`src/rtl/jeff_74x181_nibble_sequencer_pkg.sv`:
```
// rtl/jeff_74x181_nibble_sequencer_pkg.sv - shared defs for the nibble-serial 74x181 ALU
// State encodings, 74x181 select constants and carry polarity.
package jeff_74x181_nibble_sequencer_pkg;

  typedef enum logic [1:0] {
    IDLE = 2'b00,
    RUN  = 2'b01,
    DONE = 2'b10
  } state_t;

  localparam logic [3:0] S_NOT_A             = 4'b0000;
  localparam logic [3:0] S_A_XOR_B           = 4'b0110;
  localparam logic [3:0] S_A_PLUS_B          = 4'b1001;
  localparam logic [3:0] S_A_MINUS_B_MINUS_1 = 4'b0110;
  localparam logic [3:0] S_B                 = 4'b1010;

  localparam logic CARRY_NONE = 1'b1;

endpackage

```
`src/rtl/jeff_74x181.sv`:
```
// rtl/jeff_74x181.sv - combinational 4-bit 74x181 ALU slice, active-high data
// Carry in/out use the chip's active-low polarity; AEQB is the AND of all F bits.
module jeff_74x181 (
  input  logic [3:0] a,
  input  logic [3:0] b,
  input  logic [3:0] s,
  input  logic       m,
  input  logic       cn,
  output logic [3:0] f,
  output logic       co,
  output logic       aeqb
);

  logic [3:0] p;
  logic [3:0] q;
  logic [4:0] sum;

  // Every arithmetic row of the function table is P + Q + carry; logic rows are XNOR(P, Q).
  assign p    = a | (b & {4{s[0]}}) | (~b & {4{s[1]}});
  assign q    = (a & ~b & {4{s[2]}}) | (a & b & {4{s[3]}});
  assign sum  = {1'b0, p} + {1'b0, q} + {4'b0000, ~cn};
  assign f    = m ? ~(p ^ q) : sum[3:0];
  assign co   = ~sum[4];
  assign aeqb = &f;

endmodule

```
`src/rtl/jeff_74x181_nibble_sequencer.sv`:
```
// rtl/jeff_74x181_nibble_sequencer.sv - WIDTH-bit ALU, one 74x181 nibble per clock, LSB first
// Optional ALU_SEQ_ACCUMULATE_EN adds acc_sel to take operand A from the result register.
module jeff_74x181_nibble_sequencer
  import jeff_74x181_nibble_sequencer_pkg::*;
#(
  parameter int WIDTH = 16
) (
  input  logic             clk,
  input  logic             rst,
  input  logic             start,
`ifdef ALU_SEQ_ACCUMULATE_EN
  input  logic             acc_sel,
`endif
  input  logic [WIDTH-1:0] a,
  input  logic [WIDTH-1:0] b,
  input  logic [3:0]       s,
  input  logic             m,
  input  logic             cin,
  output logic             busy,
  output logic             done,
  output logic [WIDTH-1:0] result,
  output logic             cout,
  output logic             aeqb
);

  localparam int NIBBLES = WIDTH / 4;
  localparam int IDX_W   = (NIBBLES > 1) ? $clog2(NIBBLES) : 1;
  localparam logic [IDX_W-1:0] IDX_LAST = IDX_W'(NIBBLES - 1);

  state_t           state_q, state_d;
  logic [WIDTH-1:0] a_q, a_d, b_q, b_d, result_q, result_d;
  logic [3:0]       s_q, s_d;
  logic             m_q, m_d;
  logic             carry_q, carry_d;
  logic [IDX_W-1:0] idx_q, idx_d;
  logic             aeqb_acc_q, aeqb_acc_d;
  logic             busy_q, busy_d, done_q, done_d, cout_q, cout_d, aeqb_q, aeqb_d;

  logic [3:0] slice_f;
  logic       slice_co;
  logic       slice_aeqb;

  jeff_74x181 u_slice (
    .a    (a_q[{idx_q, 2'b00} +: 4]),
    .b    (b_q[{idx_q, 2'b00} +: 4]),
    .s    (s_q),
    .m    (m_q),
    .cn   (carry_q),
    .f    (slice_f),
    .co   (slice_co),
    .aeqb (slice_aeqb)
  );

  always_comb begin
    state_d    = state_q;
    a_d        = a_q;
    b_d        = b_q;
    s_d        = s_q;
    m_d        = m_q;
    carry_d    = carry_q;
    idx_d      = idx_q;
    aeqb_acc_d = aeqb_acc_q;
    result_d   = result_q;
    busy_d     = busy_q;
    done_d     = 1'b0;
    cout_d     = cout_q;
    aeqb_d     = aeqb_q;
    case (state_q)
      IDLE: begin
        if (start) begin
`ifdef ALU_SEQ_ACCUMULATE_EN
          a_d = acc_sel ? result_q : a;
`else
          a_d = a;
`endif
          b_d        = b;
          s_d        = s;
          m_d        = m;
          carry_d    = cin;
          idx_d      = '0;
          aeqb_acc_d = 1'b1;
          busy_d     = 1'b1;
          state_d    = RUN;
        end
      end
      RUN: begin
        // Carry goes straight back into the next nibble: both ends use the chip polarity.
        result_d[{idx_q, 2'b00} +: 4] = slice_f;
        carry_d    = slice_co;
        aeqb_acc_d = aeqb_acc_q & slice_aeqb;
        if (idx_q == IDX_LAST) begin
          state_d = DONE;
        end else begin
          idx_d = idx_q + IDX_W'(1);
        end
      end
      DONE: begin
        done_d  = 1'b1;
        cout_d  = carry_q;
        aeqb_d  = aeqb_acc_q;
        busy_d  = 1'b0;
        state_d = IDLE;
      end
      default: state_d = IDLE;
    endcase
  end

  always_ff @(posedge clk) begin
    if (rst) begin
      state_q    <= IDLE;
      a_q        <= '0;
      b_q        <= '0;
      s_q        <= '0;
      m_q        <= 1'b0;
      carry_q    <= CARRY_NONE;
      idx_q      <= '0;
      aeqb_acc_q <= 1'b0;
      result_q   <= '0;
      busy_q     <= 1'b0;
      done_q     <= 1'b0;
      cout_q     <= CARRY_NONE;
      aeqb_q     <= 1'b0;
    end else begin
      state_q    <= state_d;
      a_q        <= a_d;
      b_q        <= b_d;
      s_q        <= s_d;
      m_q        <= m_d;
      carry_q    <= carry_d;
      idx_q      <= idx_d;
      aeqb_acc_q <= aeqb_acc_d;
      result_q   <= result_d;
      busy_q     <= busy_d;
      done_q     <= done_d;
      cout_q     <= cout_d;
      aeqb_q     <= aeqb_d;
    end
  end

  assign busy   = busy_q;
  assign done   = done_q;
  assign result = result_q;
  assign cout   = cout_q;
  assign aeqb   = aeqb_q;

endmodule

```
`config.mk`:
```
export PLATFORM = ihp-sg13g2
export DESIGN_NAME = jeff_74x181_nibble_sequencer
export DESIGN_NICKNAME = d
export VERILOG_FILES = /design/src/rtl/jeff_74x181_nibble_sequencer_pkg.sv /design/src/rtl/jeff_74x181.sv /design/src/rtl/jeff_74x181_nibble_sequencer.sv
export SDC_FILE = /design/constraint.sdc
export NUM_CORES = 1
export LEC_CHECK = 0
export BUFFER_PORTS_ARGS = -buffer_cell sg13g2_buf_2
export CAP_MARGIN = 20
export CORE_MARGIN = 22
export CORE_UTILIZATION = 40
export DETAILED_ROUTE_END_ITERATION = 10
export GPL_ROUTABILITY_DRIVEN = 0
export SLEW_MARGIN = 10
export SYNTH_ARGS = -nofsm -noshare
export SYNTH_HDL_FRONTEND = slang
export SYNTH_HIERARCHICAL = 1
export SYNTH_SLANG_ARGS = --single-unit
```
`constraint.sdc`:
```
create_clock -name clk -period 2.2 [get_ports clk]
set_input_delay 0 -clock clk [delete_from_list [all_inputs] [get_ports clk]]
set_output_delay 0 -clock clk [all_outputs]
set_load 0.02 [all_outputs]
```
`ihp-sg13g2_excerpts/config.mk`:
```
# Some lines of ihp-sg13g2/config.mk
# A value set with ?= is a default, which the design's own settings replace.
export DONT_USE_CELLS += \
sg13g2_lgcp_1 \
sg13g2_sighold \
sg13g2_slgcp_1 \
sg13g2_dfrbp_2
export MIN_ROUTING_LAYER    ?= Metal2
export MAX_ROUTING_LAYER    ?= Metal5
```
`ihp-sg13g2_excerpts/tech.lef`:
```
# Some lines of ihp-sg13g2/lef/sg13g2_tech.lef
LAYER Metal2
  TYPE ROUTING ;
  DIRECTION VERTICAL ;
  PITCH 0.48 ;
  WIDTH 0.20 ;
END Metal2
LAYER Metal3
  TYPE ROUTING ;
  DIRECTION HORIZONTAL ;
  PITCH 0.42 ;
  WIDTH 0.20 ;
END Metal3
LAYER Metal4
  TYPE ROUTING ;
  DIRECTION VERTICAL ;
  PITCH 0.48 ;
  WIDTH 0.20 ;
END Metal4
LAYER Metal5
  TYPE ROUTING ;
  DIRECTION HORIZONTAL ;
  PITCH 0.42 ;
  WIDTH 0.20 ;
END Metal5
# Some lines of ihp-sg13g2/lef/sg13g2_stdcell.lef
SITE CoreSite
  CLASS CORE ;
  SIZE 0.48 BY 3.78 ;
END CoreSite
```
`ihp-sg13g2_excerpts/setRC.tcl`:
```
# Some lines of ihp-sg13g2/setRC.tcl
# kohm/um and pF/um, for estimates until the routed wires are extracted.
set_layer_rc -layer Metal2 -resistance 2.53519E-03 -capacitance 1.69121E-04
set_layer_rc -layer Metal3 -resistance 1.54329E-03 -capacitance 1.82832E-04
set_layer_rc -layer Metal4 -resistance 6.31424E-04 -capacitance 1.66454E-04
set_layer_rc -layer Metal5 -resistance 6.84051E-04 -capacitance 8.57431E-05
set_wire_rc -signal -resistance 2.07259E-03 -capacitance 1.73072E-04
set_wire_rc -clock -resistance 2.48603E-03 -capacitance 1.44812E-04
```
`ihp-sg13g2_excerpts/cells.lib`:
```
/* An excerpt, not the whole library; the values are those that the flow read. Cells: for some kinds
   of gate, the type with the most instances after synthesis (run 1). It also covers part of the
   worst setup path after synthesis (run 1). Delay tables are given for some arcs of that path, cut
   to the rows and columns near its slews and loads. Where several tables fit an arc's edges, the
   slowest sets its delay; tables that set no delay on this path are left out. The other tables are
   samples, cut to their first index points. Other cells, attributes and tables are omitted. */
/* ihp-sg13g2/lib/sg13g2_stdcell_typ_1p20V_25C.lib */
library (sg13g2_stdcell_typ_1p20V_25C) {
  delay_model : table_lookup;
  capacitive_load_unit (1,pf);
  leakage_power_unit : "1pW";
  time_unit : "1ns";
  voltage_unit : "1V";
  nom_temperature : 25;
  nom_voltage : 1.2;
  operating_conditions (sg13g2_stdcell_typ_1p20V_25C) {
    process : 1;
    temperature : 25;
    voltage : 1.2;
  }
  power_lut_template (POWER_7x7ds1) {
    variable_1 : input_transition_time;
    variable_2 : total_output_net_capacitance;
  }
  lu_table_template (TIMING_DELAY_7x7ds1) {
    variable_1 : input_net_transition;
    variable_2 : total_output_net_capacitance;
  }
  power_lut_template (passive_POWER_7x1ds1) {
    variable_1 : input_transition_time;
  }
  cell (sg13g2_a21oi_1) {
    area : 9.072;
    cell_leakage_power : 114.477;
    pin (Y) {
      direction : "output";
      function : "!((A1*A2)+B1)";
    }
    pin (A1) {
      direction : "input";
      capacitance : 0.00301392;
    }
    pin (A2) {
      direction : "input";
      capacitance : 0.00304949;
    }
    pin (B1) {
      direction : "input";
      capacitance : 0.00287829;
    }
  }
  cell (sg13g2_a221oi_1) {
    area : 14.5152;
    pin (Y) {
      direction : "output";
      function : "!((A1*A2)+(B1*B2)+C1)";
      timing () {
        related_pin : "B2";
        timing_sense : negative_unate;
        timing_type : combinational;
        when : "(A1 * !A2 * B1 * !C1)";
        cell_rise (TIMING_DELAY_7x7ds1) {
          index_1 ("0.0186, 0.0966, 0.174");
          index_2 ("0.001, 0.0234");
          values ( \
            "0.107336, 0.3069", \
            "0.136267, 0.33759", \
            "0.157489, 0.364341" \
          );
        }
      }
    }
    pin (A1) {
      direction : "input";
      capacitance : 0.00296655;
    }
    pin (A2) {
      direction : "input";
      capacitance : 0.00300247;
    }
    pin (B1) {
      direction : "input";
      capacitance : 0.00292453;
    }
    pin (B2) {
      direction : "input";
      capacitance : 0.00302059;
    }
    pin (C1) {
      direction : "input";
      capacitance : 0.0028559;
    }
  }
  cell (sg13g2_buf_4) {
    area : 14.5152;
    pin (X) {
      direction : "output";
      function : "A";
      timing () {
        related_pin : "A";
        timing_sense : positive_unate;
        timing_type : combinational;
        cell_rise (TIMING_DELAY_7x7ds1) {
          index_1 ("0.0186, 0.0966");
          index_2 ("0.001, 0.0936");
          values ( \
            "0.0708627, 0.146472", \
            "0.112562, 0.189354" \
          );
        }
      }
    }
    pin (A) {
      direction : "input";
      capacitance : 0.00370215;
    }
  }
  cell (sg13g2_dfrbpq_1) {
    area : 48.9888;
    cell_leakage_power : 510.516;
    pin (Q) {
      direction : "output";
      function : "IQ";
    }
    pin (CLK) {
      direction : "input";
      capacitance : 0.00276968;
      internal_power () {
        rise_power (passive_POWER_7x1ds1) {
          index_1 ("0.0186, 0.0966, 0.174");
          values ( \
            "0.0110468, 0.0106605, 0.0106869" \
          );
        }
      }
    }
    pin (D) {
      direction : "input";
      capacitance : 0.00141962;
    }
    pin (RESET_B) {
      direction : "input";
      capacitance : 0.00508666;
    }
    ff (IQ,IQN) {
      clear : "RESET_B'";
      clocked_on : "CLK";
      next_state : "D";
    }
  }
  cell (sg13g2_mux2_1) {
    area : 18.144;
    pin (X) {
      direction : "output";
      function : "(!S*A0)+(S*A1)";
      timing () {
        related_pin : "S";
        timing_sense : negative_unate;
        timing_type : combinational;
        when : "(A0 * !A1)";
        cell_rise (TIMING_DELAY_7x7ds1) {
          index_1 ("0.0186, 0.0966");
          index_2 ("0.001, 0.0234");
          values ( \
            "0.115562, 0.184804", \
            "0.148863, 0.218209" \
          );
        }
      }
    }
    pin (A0) {
      direction : "input";
      capacitance : 0.00278055;
    }
    pin (A1) {
      direction : "input";
      capacitance : 0.00288461;
    }
    pin (S) {
      direction : "input";
      capacitance : 0.00505031;
    }
  }
  cell (sg13g2_nand3_1) {
    area : 9.072;
    cell_leakage_power : 87.1848;
    pin (Y) {
      direction : "output";
      function : "!(A*B*C)";
    }
    pin (A) {
      direction : "input";
      capacitance : 0.00287977;
    }
    pin (B) {
      direction : "input";
      capacitance : 0.00300949;
    }
    pin (C) {
      direction : "input";
      capacitance : 0.00297917;
    }
  }
  cell (sg13g2_nor2b_2) {
    area : 12.7008;
    pin (Y) {
      direction : "output";
      function : "!(A+!B_N)";
      timing () {
        related_pin : "A";
        timing_sense : negative_unate;
        timing_type : combinational;
        cell_fall (TIMING_DELAY_7x7ds1) {
          index_1 ("0.174, 0.3294, 0.6408");
          index_2 ("0.001, 0.0468");
          values ( \
            "0.0494213, 0.157155", \
            "0.06187, 0.209249", \
            "0.0779327, 0.285803" \
          );
        }
      }
    }
    pin (A) {
      direction : "input";
      capacitance : 0.00567165;
    }
    pin (B_N) {
      direction : "input";
      capacitance : 0.00268047;
    }
  }
  cell (sg13g2_o21ai_1) {
    area : 9.072;
    cell_leakage_power : 126.64;
    pin (Y) {
      direction : "output";
      function : "!((A1+A2)*B1)";
      timing () {
        related_pin : "A2";
        timing_sense : negative_unate;
        timing_type : combinational;
        cell_fall (TIMING_DELAY_7x7ds1) {
          index_1 ("0.0186, 0.0966");
          index_2 ("0.001, 0.0234");
          values ( \
            "0.0393224, 0.133673", \
            "0.0625656, 0.168741" \
          );
        }
      }
      internal_power () {
        related_pin : "B1";
        rise_power (POWER_7x7ds1) {
          index_1 ("0.0186, 0.0966");
          index_2 ("0.001, 0.0234");
          values ( \
            "0.00172614, 0.00224959", \
            "0.00156982, 0.00200902" \
          );
        }
      }
    }
    pin (A1) {
      direction : "input";
      capacitance : 0.00337155;
    }
    pin (A2) {
      direction : "input";
      capacitance : 0.0033406;
    }
    pin (B1) {
      direction : "input";
      capacitance : 0.00320963;
    }
  }
}
```
Cells and area after synthesis (run 1), for the excerpt's cell types:

Instances and area
* dfrbpq_1: count 63, area of all instances 3086.3 um2
* o21ai_1: count 57, area of all instances 517.1 um2
* a21oi_1: count 52, area of all instances 471.7 um2
* nand3_1: count 47, area of all instances 426.4 um2
* mux2_1: count 13, area of all instances 235.9 um2
* buf_4: count 6, area of all instances 87.1 um2
* nor2b_2: count 3, area of all instances 38.1 um2
* a221oi_1: count 1, area of all instances 14.5 um2
* other types (23): count 96, area of all instances 1190.2 um2
* all cells: count 338, area of all instances 6067.3 um2

Slew, load and delay along the worst setup path after synthesis (run 1):

No wires, ideal clock.

* path type: register to register
* launch clock arrival: 0.0000 ns

Arc by arc
* dfrbpq_1: arc CLK -> Q, transitions rise -> rise, slew at the input 0.0000 ns, fanout 1, load 0.0027 pF, cell delay 0.1522 ns
* buf_2: arc A -> X, transitions rise -> rise, slew at the input 0.0235 ns, fanout 8, load 0.0255 pF, cell delay 0.0960 ns
* buf_4: arc A -> X, transitions rise -> rise, slew at the input 0.0628 ns, fanout 10, load 0.0754 pF, cell delay 0.1558 ns
* mux4_1: arc S0 -> X, transitions rise -> fall, slew at the input 0.0904 ns, fanout 2, load 0.0100 pF, cell delay 0.2637 ns
* mux2_1: arc S -> X, transitions fall -> rise, slew at the input 0.0600 ns, fanout 2, load 0.0071 pF, cell delay 0.1520 ns
* o21ai_1: arc A2 -> Y, transitions rise -> fall, slew at the input 0.0488 ns, fanout 3, load 0.0089 pF, cell delay 0.0831 ns
* a221oi_1: arc B2 -> Y, transitions fall -> rise, slew at the input 0.0753 ns, fanout 2, load 0.0093 pF, cell delay 0.2027 ns
* nor2b_2: arc A -> Y, transitions rise -> fall, slew at the input 0.1856 ns, fanout 1, load 0.0056 pF, cell delay 0.0614 ns
* xnor2_1: arc A -> Y, transitions fall -> rise, slew at the input 0.0442 ns, fanout 4, load 0.0107 pF, cell delay 0.1210 ns
* and4_1: arc B -> X, transitions rise -> rise, slew at the input 0.1216 ns, fanout 1, load 0.0035 pF, cell delay 0.1741 ns
* o21ai_1: arc A2 -> Y, transitions rise -> fall, slew at the input 0.0424 ns, fanout 1, load 0.0030 pF, cell delay 0.0553 ns
* a21oi_1: arc A1 -> Y, transitions fall -> rise, slew at the input 0.0524 ns, fanout 1, load 0.0014 pF, cell delay 0.0605 ns

* arrival time: 1.5779 ns
* data required time: 2.0738 ns
* slack: 0.4960 ns

==> flow_summary.yaml, run 1 <==
yosys:
  yosysTopAreaCellShare_pct: 50.87
  seq_area_frac_synth_pct: 50.87
  syn_area_um2: 6067
  ys_ff_latch: 63
  synth.distinct_cells: 31
  ys_top_cells_by_area: "dfrbpq_1 51%, o21ai_1 8.5%, a21oi_1 7.8%, nand3_1 7.0%, mux4_1 5.7%"
  synth_area_per_cell_um2: 17.95
  ys_dominant_reg_cell: "dfrbpq_1"
  syn_inst: 338
  synth_top_cell_by_area: "dfrbpq_1"
  yosysWarnings: 4
sta:
  skew_ns: 0.004560
  finalCriticalPeriod_ns: 1.784
  worst_pin_slew_ns: 0.2433
  setup_slack_ns: 0.4164
  drv_fanout: 1
  rsz0062_at_grt: "false"
  hold-worst-slack_ns: 0.2246
  relSlewSlack_pct: 90.30
  slew_viol_final: 0
  hold_viol_final: 0
  period_share_pct: 81.07
  setup_tns_ns: 0
  fmax_ghz: 0.5607
  setup_viol: 0
layout:
  nets: 575
  final_core_util_pct: 54.54
  antenna_cells: 0
  final_layout_size_suffix_gt1_share_pct: 15.95
  final_cells: 533
  mostFrequentLayoutCells: "63 x dfrbpq_1, 63 x tiehi, 60 x buf_2"
  area_delta_synth_final_pct: 33.61
  stdcell_area_um2: 8107
worst_setup_path:
  start_kind: "register"
  endpoint_kind: "register"
  critPathCapture: "aeqb_acc_q"
  required_ns: 2.40
  worstPathArrival_ns: 1.99
  crit_path_start: "idx_q[1]"
  path_cells: "buf_1 -> mux4_1 -> o21ai_1 -> a221oi_1 -> nor2b_2 -> xnor2_1 -> and4_1 -> o21ai_1 -> a21oi_1"
  r2r-end: "aeqb_acc_q"
  crit_path_top_delay_cell: "mux4_1"
  rr_worst_depth: 9
  crit_type: "reg2reg"
  crit_fanout: 6
  r2r_start: "idx_q[1]"
  r2r_slack_ns: 0.42
  cpPeakStageDelay_ns: 0.32
  crit_top_cell: "o21ai_1"
floorplanning:
  core_area_um2: 14860
  dieArea_um2: 27940
  ios: 61
  taps: 0
  dieHeight_um: 167.2
  start_util_pct: 40.82
  num_rows: 32
  die_x_um: 167.2
pwr:
  p_switching_uw: 464.1
  peakVddDrop_uv: 5463
  p_int_mw: 2.307
  pwr-share-comb_pct: 10.1
  power_mw: 2.772
  swShare_pct: 16.74
  p_per_area_nw_per_um2: 342.0
  p_leak_nw: 470.9
  seq_power_share_pct: 59.0
  pwr-share-clk_pct: 31.0
grt:
  antenna_found_initial: 0
  grtUsagemetal4_pct: 0.1128
  grt_max_degree: 17
  top_usage_layer: "Metal2"
  grt_use_metal3_pct: 9.628
  grt_pass1_vias: 3087
  grt_pass1_wl_mm: 19.33
  globalRouteOverflowTotal: 0
  globalRouteTotalUtil_pct: 6.108
  grt.metal2_usage_pct: 15.37
flow_run:
  drv_cap: 0
placed_design:
  hpwlAfterDp_mm: 9.363
  dp_cells: 475
  place_area_um2: 7056
  pre_cts_ws_ns: 0.4251
  port_buffers: 60
status:
  status: "finished, violations left"
  violations: "fanout limit"
drt:
  drt_iter0_markers: 79
  routed_wl_mm: 12.15
  vias: 2946
  dr.pass1.iters: 4
  ant_nets: 0
  drc: 0
  via_per_inst: 5.527
  avgRoutedWirePerCell_um: 22.79
clock_network:
  clock_latency_ns: 0.33
  clockBufferDepth: 2
  cts_resized: 0
  clock_sinks: 63
  clk_pin_slew_ns: 0.03
  cts_root_buf: "buf_4"
  htreeDepth: 4
  cts_tree: "done"
  cts_buffers: 17
min_path:
  hold_class: "in2reg"
==> per-layer routing <==
layer / share of wire, % / wire (um) / up-vias
Metal5: 0 / 0 / -
Metal4: 2.3 / 283 / 0
Metal3: 44 / 5311 / 43
Metal2: 54 / 6551 / 1302
Metal1: - / - / 1601
==> timing repair <==
| action | in CTS | in global routing |
|---|---|---|
| endpoints found under the hold margin | 48 | 0 |
| hold buffers | 40 | 0 |
| endpoints found under the setup margin | 0 | 0 |
| setup buffers | 0 | 0 |
==> registers in the layout (all words and copies together), names as in the netlist <==
| name | flops |
|---|---|
| idx_q | 2 |
| aeqb | 1 |
| b_q | 16 |
| done | 1 |
| m_q | 1 |
| result | 16 |
| cout | 1 |
| a_q | 16 |
| carry_q | 1 |
| busy | 1 |
| s_q | 4 |
| state_q | 2 |
| aeqb_acc_q | 1 |
==> worst min-delay path by stage <==
stage	start	end	slack [ns]	depth (start not counted)
after floorplan	a[10]	a_q[10]	0.11	2
after global placement	a[14]	a_q[14]	0.18	3
after detailed placement	a[10]	a_q[10]	0.18	3
after CTS	a[12]	a_q[12]	0.21	4
after global routing	b[0]	b_q[0]	0.21	4
final	m	m_q	0.22	4
==> cell families after synthesis <==
group / count (synthesis) / share of synthesized area [%]
AO/OA/AOI/OAI: 112 / 16.93
AND/OR/NAND/NOR: 99 / 15.28
flip-flops: 63 / 50.87
buffers and inverters: 36 / 5.981
multiplexers: 23 / 9.868
XOR/XNOR: 4 / 0.9569
other: 1 / 0.1196
==> cells in the mapped netlist (6+ instances only) <==
cell type / count
dfrbpq_1: 63
o21ai_1: 57
a21oi_1: 52
nand3_1: 47
nor2b_1: 18
buf_1: 16
mux2_1: 13
mux4_1: 9
inv_1: 7
buf_4: 6
nand2b_1: 6
nor2_1: 6
==> power by group through the flow <==
stage	logic [mW]	registers (mW)	clock network, mW
2_1_floorplan	0.173	1.64	0
3_3_place_gp	0.229	1.65	0
3_5_place_dp	0.233	1.65	0
4_1_cts	0.277	1.63	0.881
5_1_grt	0.305	1.64	0.925
6_report	0.279	1.63	0.859
==> layout make-up <==
| class | count | area, um2 |
|---|---|---|
| Clock buffer | 17 | 391.9 |
| Sequential cell | 63 | 3086 |
| Inverter | 7 | 38.10 |
| Timing Repair Buffer | 144 | 1517 |
| Fill cell | 826 | 6757 |
| Tie cell | 63 | 457.2 |
| Clock inverter | 1 | 5.443 |
| Multi-Input combinational cell | 238 | 2611 |
==> critical path: cells and delay by family (launching register included) <==
family	cells	cell delay (ns)
AO/OA/AOI/OAI	4	0.46
flip-flops	1	0.24
buffers and inverters	1	0.21
AND/OR/NAND/NOR	2	0.27
multiplexers	1	0.32
XOR/XNOR	1	0.16
Note: power is estimated with default switching activity, not from simulation.
==> inputs of run 2 (changes only) <==
==> constraint.sdc (replaced) <==
create_clock -name clk -period 1.57 [get_ports clk]
set_input_delay 0 -clock clk [delete_from_list [all_inputs] [get_ports clk]]
set_output_delay 0 -clock clk [all_outputs]
set_load 0.02 [all_outputs]
==> run 2 against run 1 <==
  * The flow still finishes with violations (fanout limit)
  * Cell count up 1.7%
  * Critical path depth unchanged
  * Non-clock buffer count rose by 9
  * Utilization grew 0.54 points
  * Maximum frequency is 16% higher
  * Routed wire length up 1.8%
  * Via count increased by 0.54%
  * Flip-flop and latch count is the same
  * Critical path type unchanged
==> flow_summary.yaml, run 2 (synthesized netlist as in run 1, its figures left out) <==
layout:
  antenna_cells: 0
  fillCellCount: 838
  final_layout_size_suffix_gt1_share_pct: 16.61
  mostFrequentLayoutCells: "63 x tiehi, 62 x buf_2, 61 x dfrbpq_1"
  final_core_util_pct: 55.08
  final_common_cell: "tiehi"
  stdcell_area_um2: 8187
  regArea_um2: 3090
  area_delta_synth_final_pct: 34.93
  nets: 584
  final_cells: 542
  multi_input_area_um2: 2611
grt:
  grt_pass1_vias: 3149
  antenna_found_initial: 0
  grt_pass1_wl_mm: 19.81
  globalRouteTotalUtil_pct: 6.238
  grt_max_degree: 17
  globalRouteOverflowTotal: 0
drt:
  vias: 2962
  drt_iter0_markers: 169
  drc: 0
  via_per_inst: 5.465
  avgRoutedWirePerCell_um: 22.82
  dr.pass1.iters: 4
  routed_wl_mm: 12.37
  ant_nets: 0
floorplanning:
  dieHeight_um: 167.2
  die_x_um: 167.2
  taps: 0
  num_rows: 32
  dieArea_um2: 27940
  core_area_um2: 14860
  start_util_pct: 40.82
  ios: 61
status:
  violations: "fanout limit"
  status: "finished, violations left"
sta:
  fmax_ghz: 0.6516
  slew_viol_final: 0
  skew_ns: 0.003241
  rsz0062_at_grt: "true"
  hold_viol_final: 0
  period_share_pct: 97.75
  finalCriticalPeriod_ns: 1.535
  setup_tns_ns: 0
  worst_pin_slew_ns: 0.2307
  setup_slack_ns: 0.03534
  setup_viol: 0
  hold-worst-slack_ns: 0.2172
  relSlewSlack_pct: 90.80
  drv_fanout: 1
clock_network:
  cts_root_buf: "buf_4"
  clock_sinks: 63
  clk_pin_slew_ns: 0.03
  cts_buffers: 17
  clock_latency_ns: 0.33
  htreeDepth: 4
  cts_tree: "done"
  clockBufferDepth: 2
placed_design:
  dp_cells: 484
  place_area_um2: 7131
  pre_cts_ws_ns: -0.01476
  port_buffers: 60
  hpwlAfterDp_mm: 9.581
worst_setup_path:
  r2r_slack_ns: 0.04
  rr_worst_depth: 9
  required_ns: 1.77
  critPathCapture: "aeqb_acc_q"
  crit_fanout: 5
  worstPathArrival_ns: 1.74
  crit_type: "reg2reg"
  r2r-end: "aeqb_acc_q"
  crit_path_start: "idx_q[0]"
  endpoint_kind: "register"
  start_kind: "register"
  r2r_start: "idx_q[0]"
pwr:
  peakVddDrop_uv: 6927
  power_mw: 3.906
  p_leak_nw: 462.1
  p_per_area_nw_per_um2: 477.2
flow_run:
  drv_cap: 0
min_path:
  hold_class: "in2reg"
  hold_depth: 4
-- run 2: changes by cell type in the layout (fill, tap and decap cells not counted) --
| cell | delta |
|---|---|
| buf_1 | +6 |
| buf_2 | +2 |
| dfrbpq_1 | -2 |
| dfrbpq_2 | +2 |
| buf_4 | +1 |
-- run 2: worst max-delay path, cell delays in order (launching register included) --
cell      delay, ns
dfrbpq_2       0.22
mux4_1         0.27
mux2_1         0.15
o21ai_1        0.15
a21oi_1        0.11
nor3_2         0.08
xnor2_1        0.13
and4_1         0.17
o21ai_1        0.06
a21oi_1        0.07
-- run 2: report_power, final --
part           switching (mW)  internal, mW
combinational           0.185         0.218
sequential             0.0343          2.26
clock                   0.444         0.768
-- run 2: timing repair --
| action | 4_1_cts | 5_1_grt |
|---|---|---|
| gates resized for setup | 2 | 1 |
| setup buffers | 0 | 0 |
| setup endpoints to repair | 4 | 12 |
| pin swaps | 0 | 1 |
| hold buffers | 40 | 0 |
| gates cloned | 0 | 0 |
| endpoints found under the hold margin | 46 | 0 |
-- run 2: final cells by class --
type                            count  share of cell area, %
Clock buffer                       17                  4.787
Multi-Input combinational cell    238                  31.89
Sequential cell                    63                  37.74
Timing Repair Buffer              153                  19.46
Tie cell                           63                  5.585
Clock inverter                      1                0.06649
Inverter                            7                 0.4654
-- run 2: worst min path at each step --
stage               startpoint       to
finish                   a[13]  a_q[13]
detailed placement        a[3]   a_q[3]
CTS                       a[4]   a_q[4]
global placement          a[4]   a_q[4]
floorplan                a[10]  a_q[10]
global route              a[2]   a_q[2]
-- run 2: per-layer routing --
metal	global-route usage, %	wire (um)	vias up
Metal1	-	-	1624
Metal2	16.00	6770	1302
Metal3	9.689	5292	36
Metal4	0	303	0
Metal5	0	0	-
==> inputs of run 3 (changes only) <==
--- a/config.mk
+++ b/config.mk
@@ -14,5 +14,4 @@
 export SLEW_MARGIN = 10
 export SYNTH_ARGS = -nofsm -noshare
 export SYNTH_HDL_FRONTEND = slang
-export SYNTH_HIERARCHICAL = 1
 export SYNTH_SLANG_ARGS = --single-unit
==> run 3 against run 2 <==
  * The flow still finishes with violations (fanout limit)
  * Global-route usage rose by 0.20 points
  * Highest routed layer unchanged
  * Synthesized area fell by 4.8%
  * Critical path type unchanged
  * Register-to-register slack got worse by 0.02 ns
==> flow_summary.yaml, run 3 <==
drt:
  drc: 0
  routed_wl_mm: 11.99
  ant_nets: 0
  dr.pass1.iters: 4
  vias: 2770
  drt_iter0_markers: 152
  via_per_inst: 5.207
  avgRoutedWirePerCell_um: 22.54
worst_setup_path:
  crit_type: "reg2reg"
  rr_worst_depth: 8
  worstPathArrival_ns: 1.76
  crit_fanout: 3
  start_kind: "register"
  endpoint_kind: "register"
  required_ns: 1.77
floorplanning:
  num_rows: 31
  start_util_pct: 41.08
  taps: 0
  dieHeight_um: 164.2
  ios: 61
  die_x_um: 164.2
  dieArea_um2: 26950
  core_area_um2: 14060
layout:
  antenna_cells: 0
  fillCellCount: 787
  final_layout_size_suffix_gt1_share_pct: 17.67
  final_cells: 532
  area_delta_synth_final_pct: 37.75
  nets: 574
  multi_input_area_um2: 2426
  regArea_um2: 3090
  final_common_cell: "nand2_1"
  mostFrequentLayoutCells: "87 x nand2_1, 69 x buf_2, 63 x tiehi"
status:
  violations: "fanout limit"
  status: "finished, violations left"
grt:
  antenna_found_initial: 0
  globalRouteTotalUtil_pct: 6.437
  grt_pass1_vias: 2931
  grt_max_degree: 17
  grt_pass1_wl_mm: 19.14
  globalRouteOverflowTotal: 0
yosys:
  seq_area_frac_synth_pct: 53.42
  netlist_top_cells_count: "87 x nand2_1, 63 x dfrbpq_1, 51 x a21oi_1"
  yosysWarnings: 1
  synth_top_cell_by_area: "dfrbpq_1"
  synth_area_per_cell_um2: 17.56
  synth.distinct_cells: 30
  ys_dominant_reg_cell: "dfrbpq_1"
  syn_inst: 329
  yosysTopAreaCellShare_pct: 53.42
  syn_area_um2: 5777
  ys_ff_latch: 63
  synth_most_common_cell: "nand2_1"
  ys_top_cells_by_area: "dfrbpq_1 53%, nand2_1 11%, a21oi_1 8.0%, mux4_1 5.3%, mux2_1 4.4%"
placed_design:
  hpwlAfterDp_mm: 9.184
  dp_cells: 469
  port_buffers: 60
  pre_cts_ws_ns: -0.04223
pwr:
  seq_power_share_pct: 58.9
  p_leak_nw: 424.4
  p_int_mw: 3.233
  p_switching_uw: 657.5
  p_per_area_nw_per_um2: 488.9
  peakVddDrop_uv: 6208
  power_mw: 3.891
  pwr-share-clk_pct: 30.9
  pwr-share-comb_pct: 10.2
  swShare_pct: 16.90
clock_network:
  clock_latency_ns: 0.33
  cts_buffers: 17
  cts_root_buf: "buf_4"
  htreeDepth: 4
  cts_tree: "done"
  clock_sinks: 63
  clk_pin_slew_ns: 0.03
  clockBufferDepth: 2
sta:
  hold_viol_final: 0
  finalCriticalPeriod_ns: 1.555
  fmax_ghz: 0.6433
  relSlewSlack_pct: 90.03
  drv_fanout: 1
  setup_tns_ns: 0
  setup_viol: 0
  setup_slack_ns: 0.01549
  worst_pin_slew_ns: 0.2500
  slew_viol_final: 0
  period_share_pct: 99.01
  skew_ns: 0.005270
  rsz0062_at_grt: "true"
  hold-worst-slack_ns: 0.2103
min_path:
  hold_class: "in2reg"
  hold_depth: 3
flow_run:
  drv_cap: 0
==> run 3: changes by cell type in the layout (fill, tap and decap cells not counted), sizes merged, moves of 5 or more <==
cell,previous run,this run
nand2,5,88
o21ai,57,8
nand3,47,9
nor2b,21,6
buf,130,121
nor2,6,12
and2,3,8
==> run 3: cell families after synthesis <==
family,after synthesis,synth area share (%)
buf+inv,28,4.648
compound gates,67,11.02
xor+xnor,3,0.7538
simple gates,143,19.66
mux,24,10.36
flops,63,53.42
other cells,1,0.1256
==> run 3: critical path, stage by stage (launching register included) <==
cell,delay (ns)
dfrbpq_2,0.22
mux4_1,0.26
mux2_1,0.15
buf_2,0.08
a21o_1,0.12
a221oi_1,0.23
or3_2,0.20
nand3_1,0.09
a21oi_1,0.09
==> run 3: final cells by class <==
| class | count | share of cell area (%) |
|---|---|---|
| Clock buffer | 17 | 4.925 |
| Sequential cell | 63 | 38.83 |
| Inverter | 7 | 0.4788 |
| Timing Repair Buffer | 144 | 19.47 |
| Tie cell | 63 | 5.746 |
| Multi-Input combinational cell | 237 | 30.48 |
| Clock inverter | 1 | 0.06840 |
==> run 3: repair_timing <==
item,in CTS,in global routing
gates resized for setup,1,7
setup buffers,1,5
hold buffers,40,0
pin swaps,2,12
endpoints found under the hold margin,41,0
endpoints found under the setup margin,7,14
==> run 3: through the flow <==
stage | cell area, um2 | util, %
floorplan | 6227 | -
global placement | 6838 | 48.63
detailed placement | 6838 | 48.63
CTS | 7898 | 56.17
global route | 7958 | 56.59
finish | 7958 | 56.59
==> run 3: worst paths after layout <==
check | startpoint | to | slack [ns]
worst min-delay path | rst | idx_q[1] | 0.21
worst max register to register | idx_q[0] | result[3] | 0.02
worst min register to register | busy | busy | 0.29
worst max-delay path | idx_q[0] | result[3] | 0.02
==> run 3: power groups by stage <==
stage / Sequential [mW] / Combinational (mW) / Clock, mW
global placement: 2.31 / 0.319 / 0
CTS: 2.29 / 0.384 / 1.23
detailed placement: 2.31 / 0.324 / 0
global route: 2.30 / 0.439 / 1.30
finish: 2.29 / 0.397 / 1.20
floorplan: 2.30 / 0.217 / 0
==> run 3: metal layers <==
| layer | share of wire, % | wire length (um) | GRT usage (%) | vias up |
|---|---|---|---|---|
| Metal5 | 0 | 0 | 0 | - |
| Metal1 | - | - | - | 1519 |
| Metal4 | 2.3 | 273 | 0 | 0 |
| Metal3 | 40 | 4827 | 9.407 | 38 |
| Metal2 | 57 | 6888 | 17.32 | 1213 |
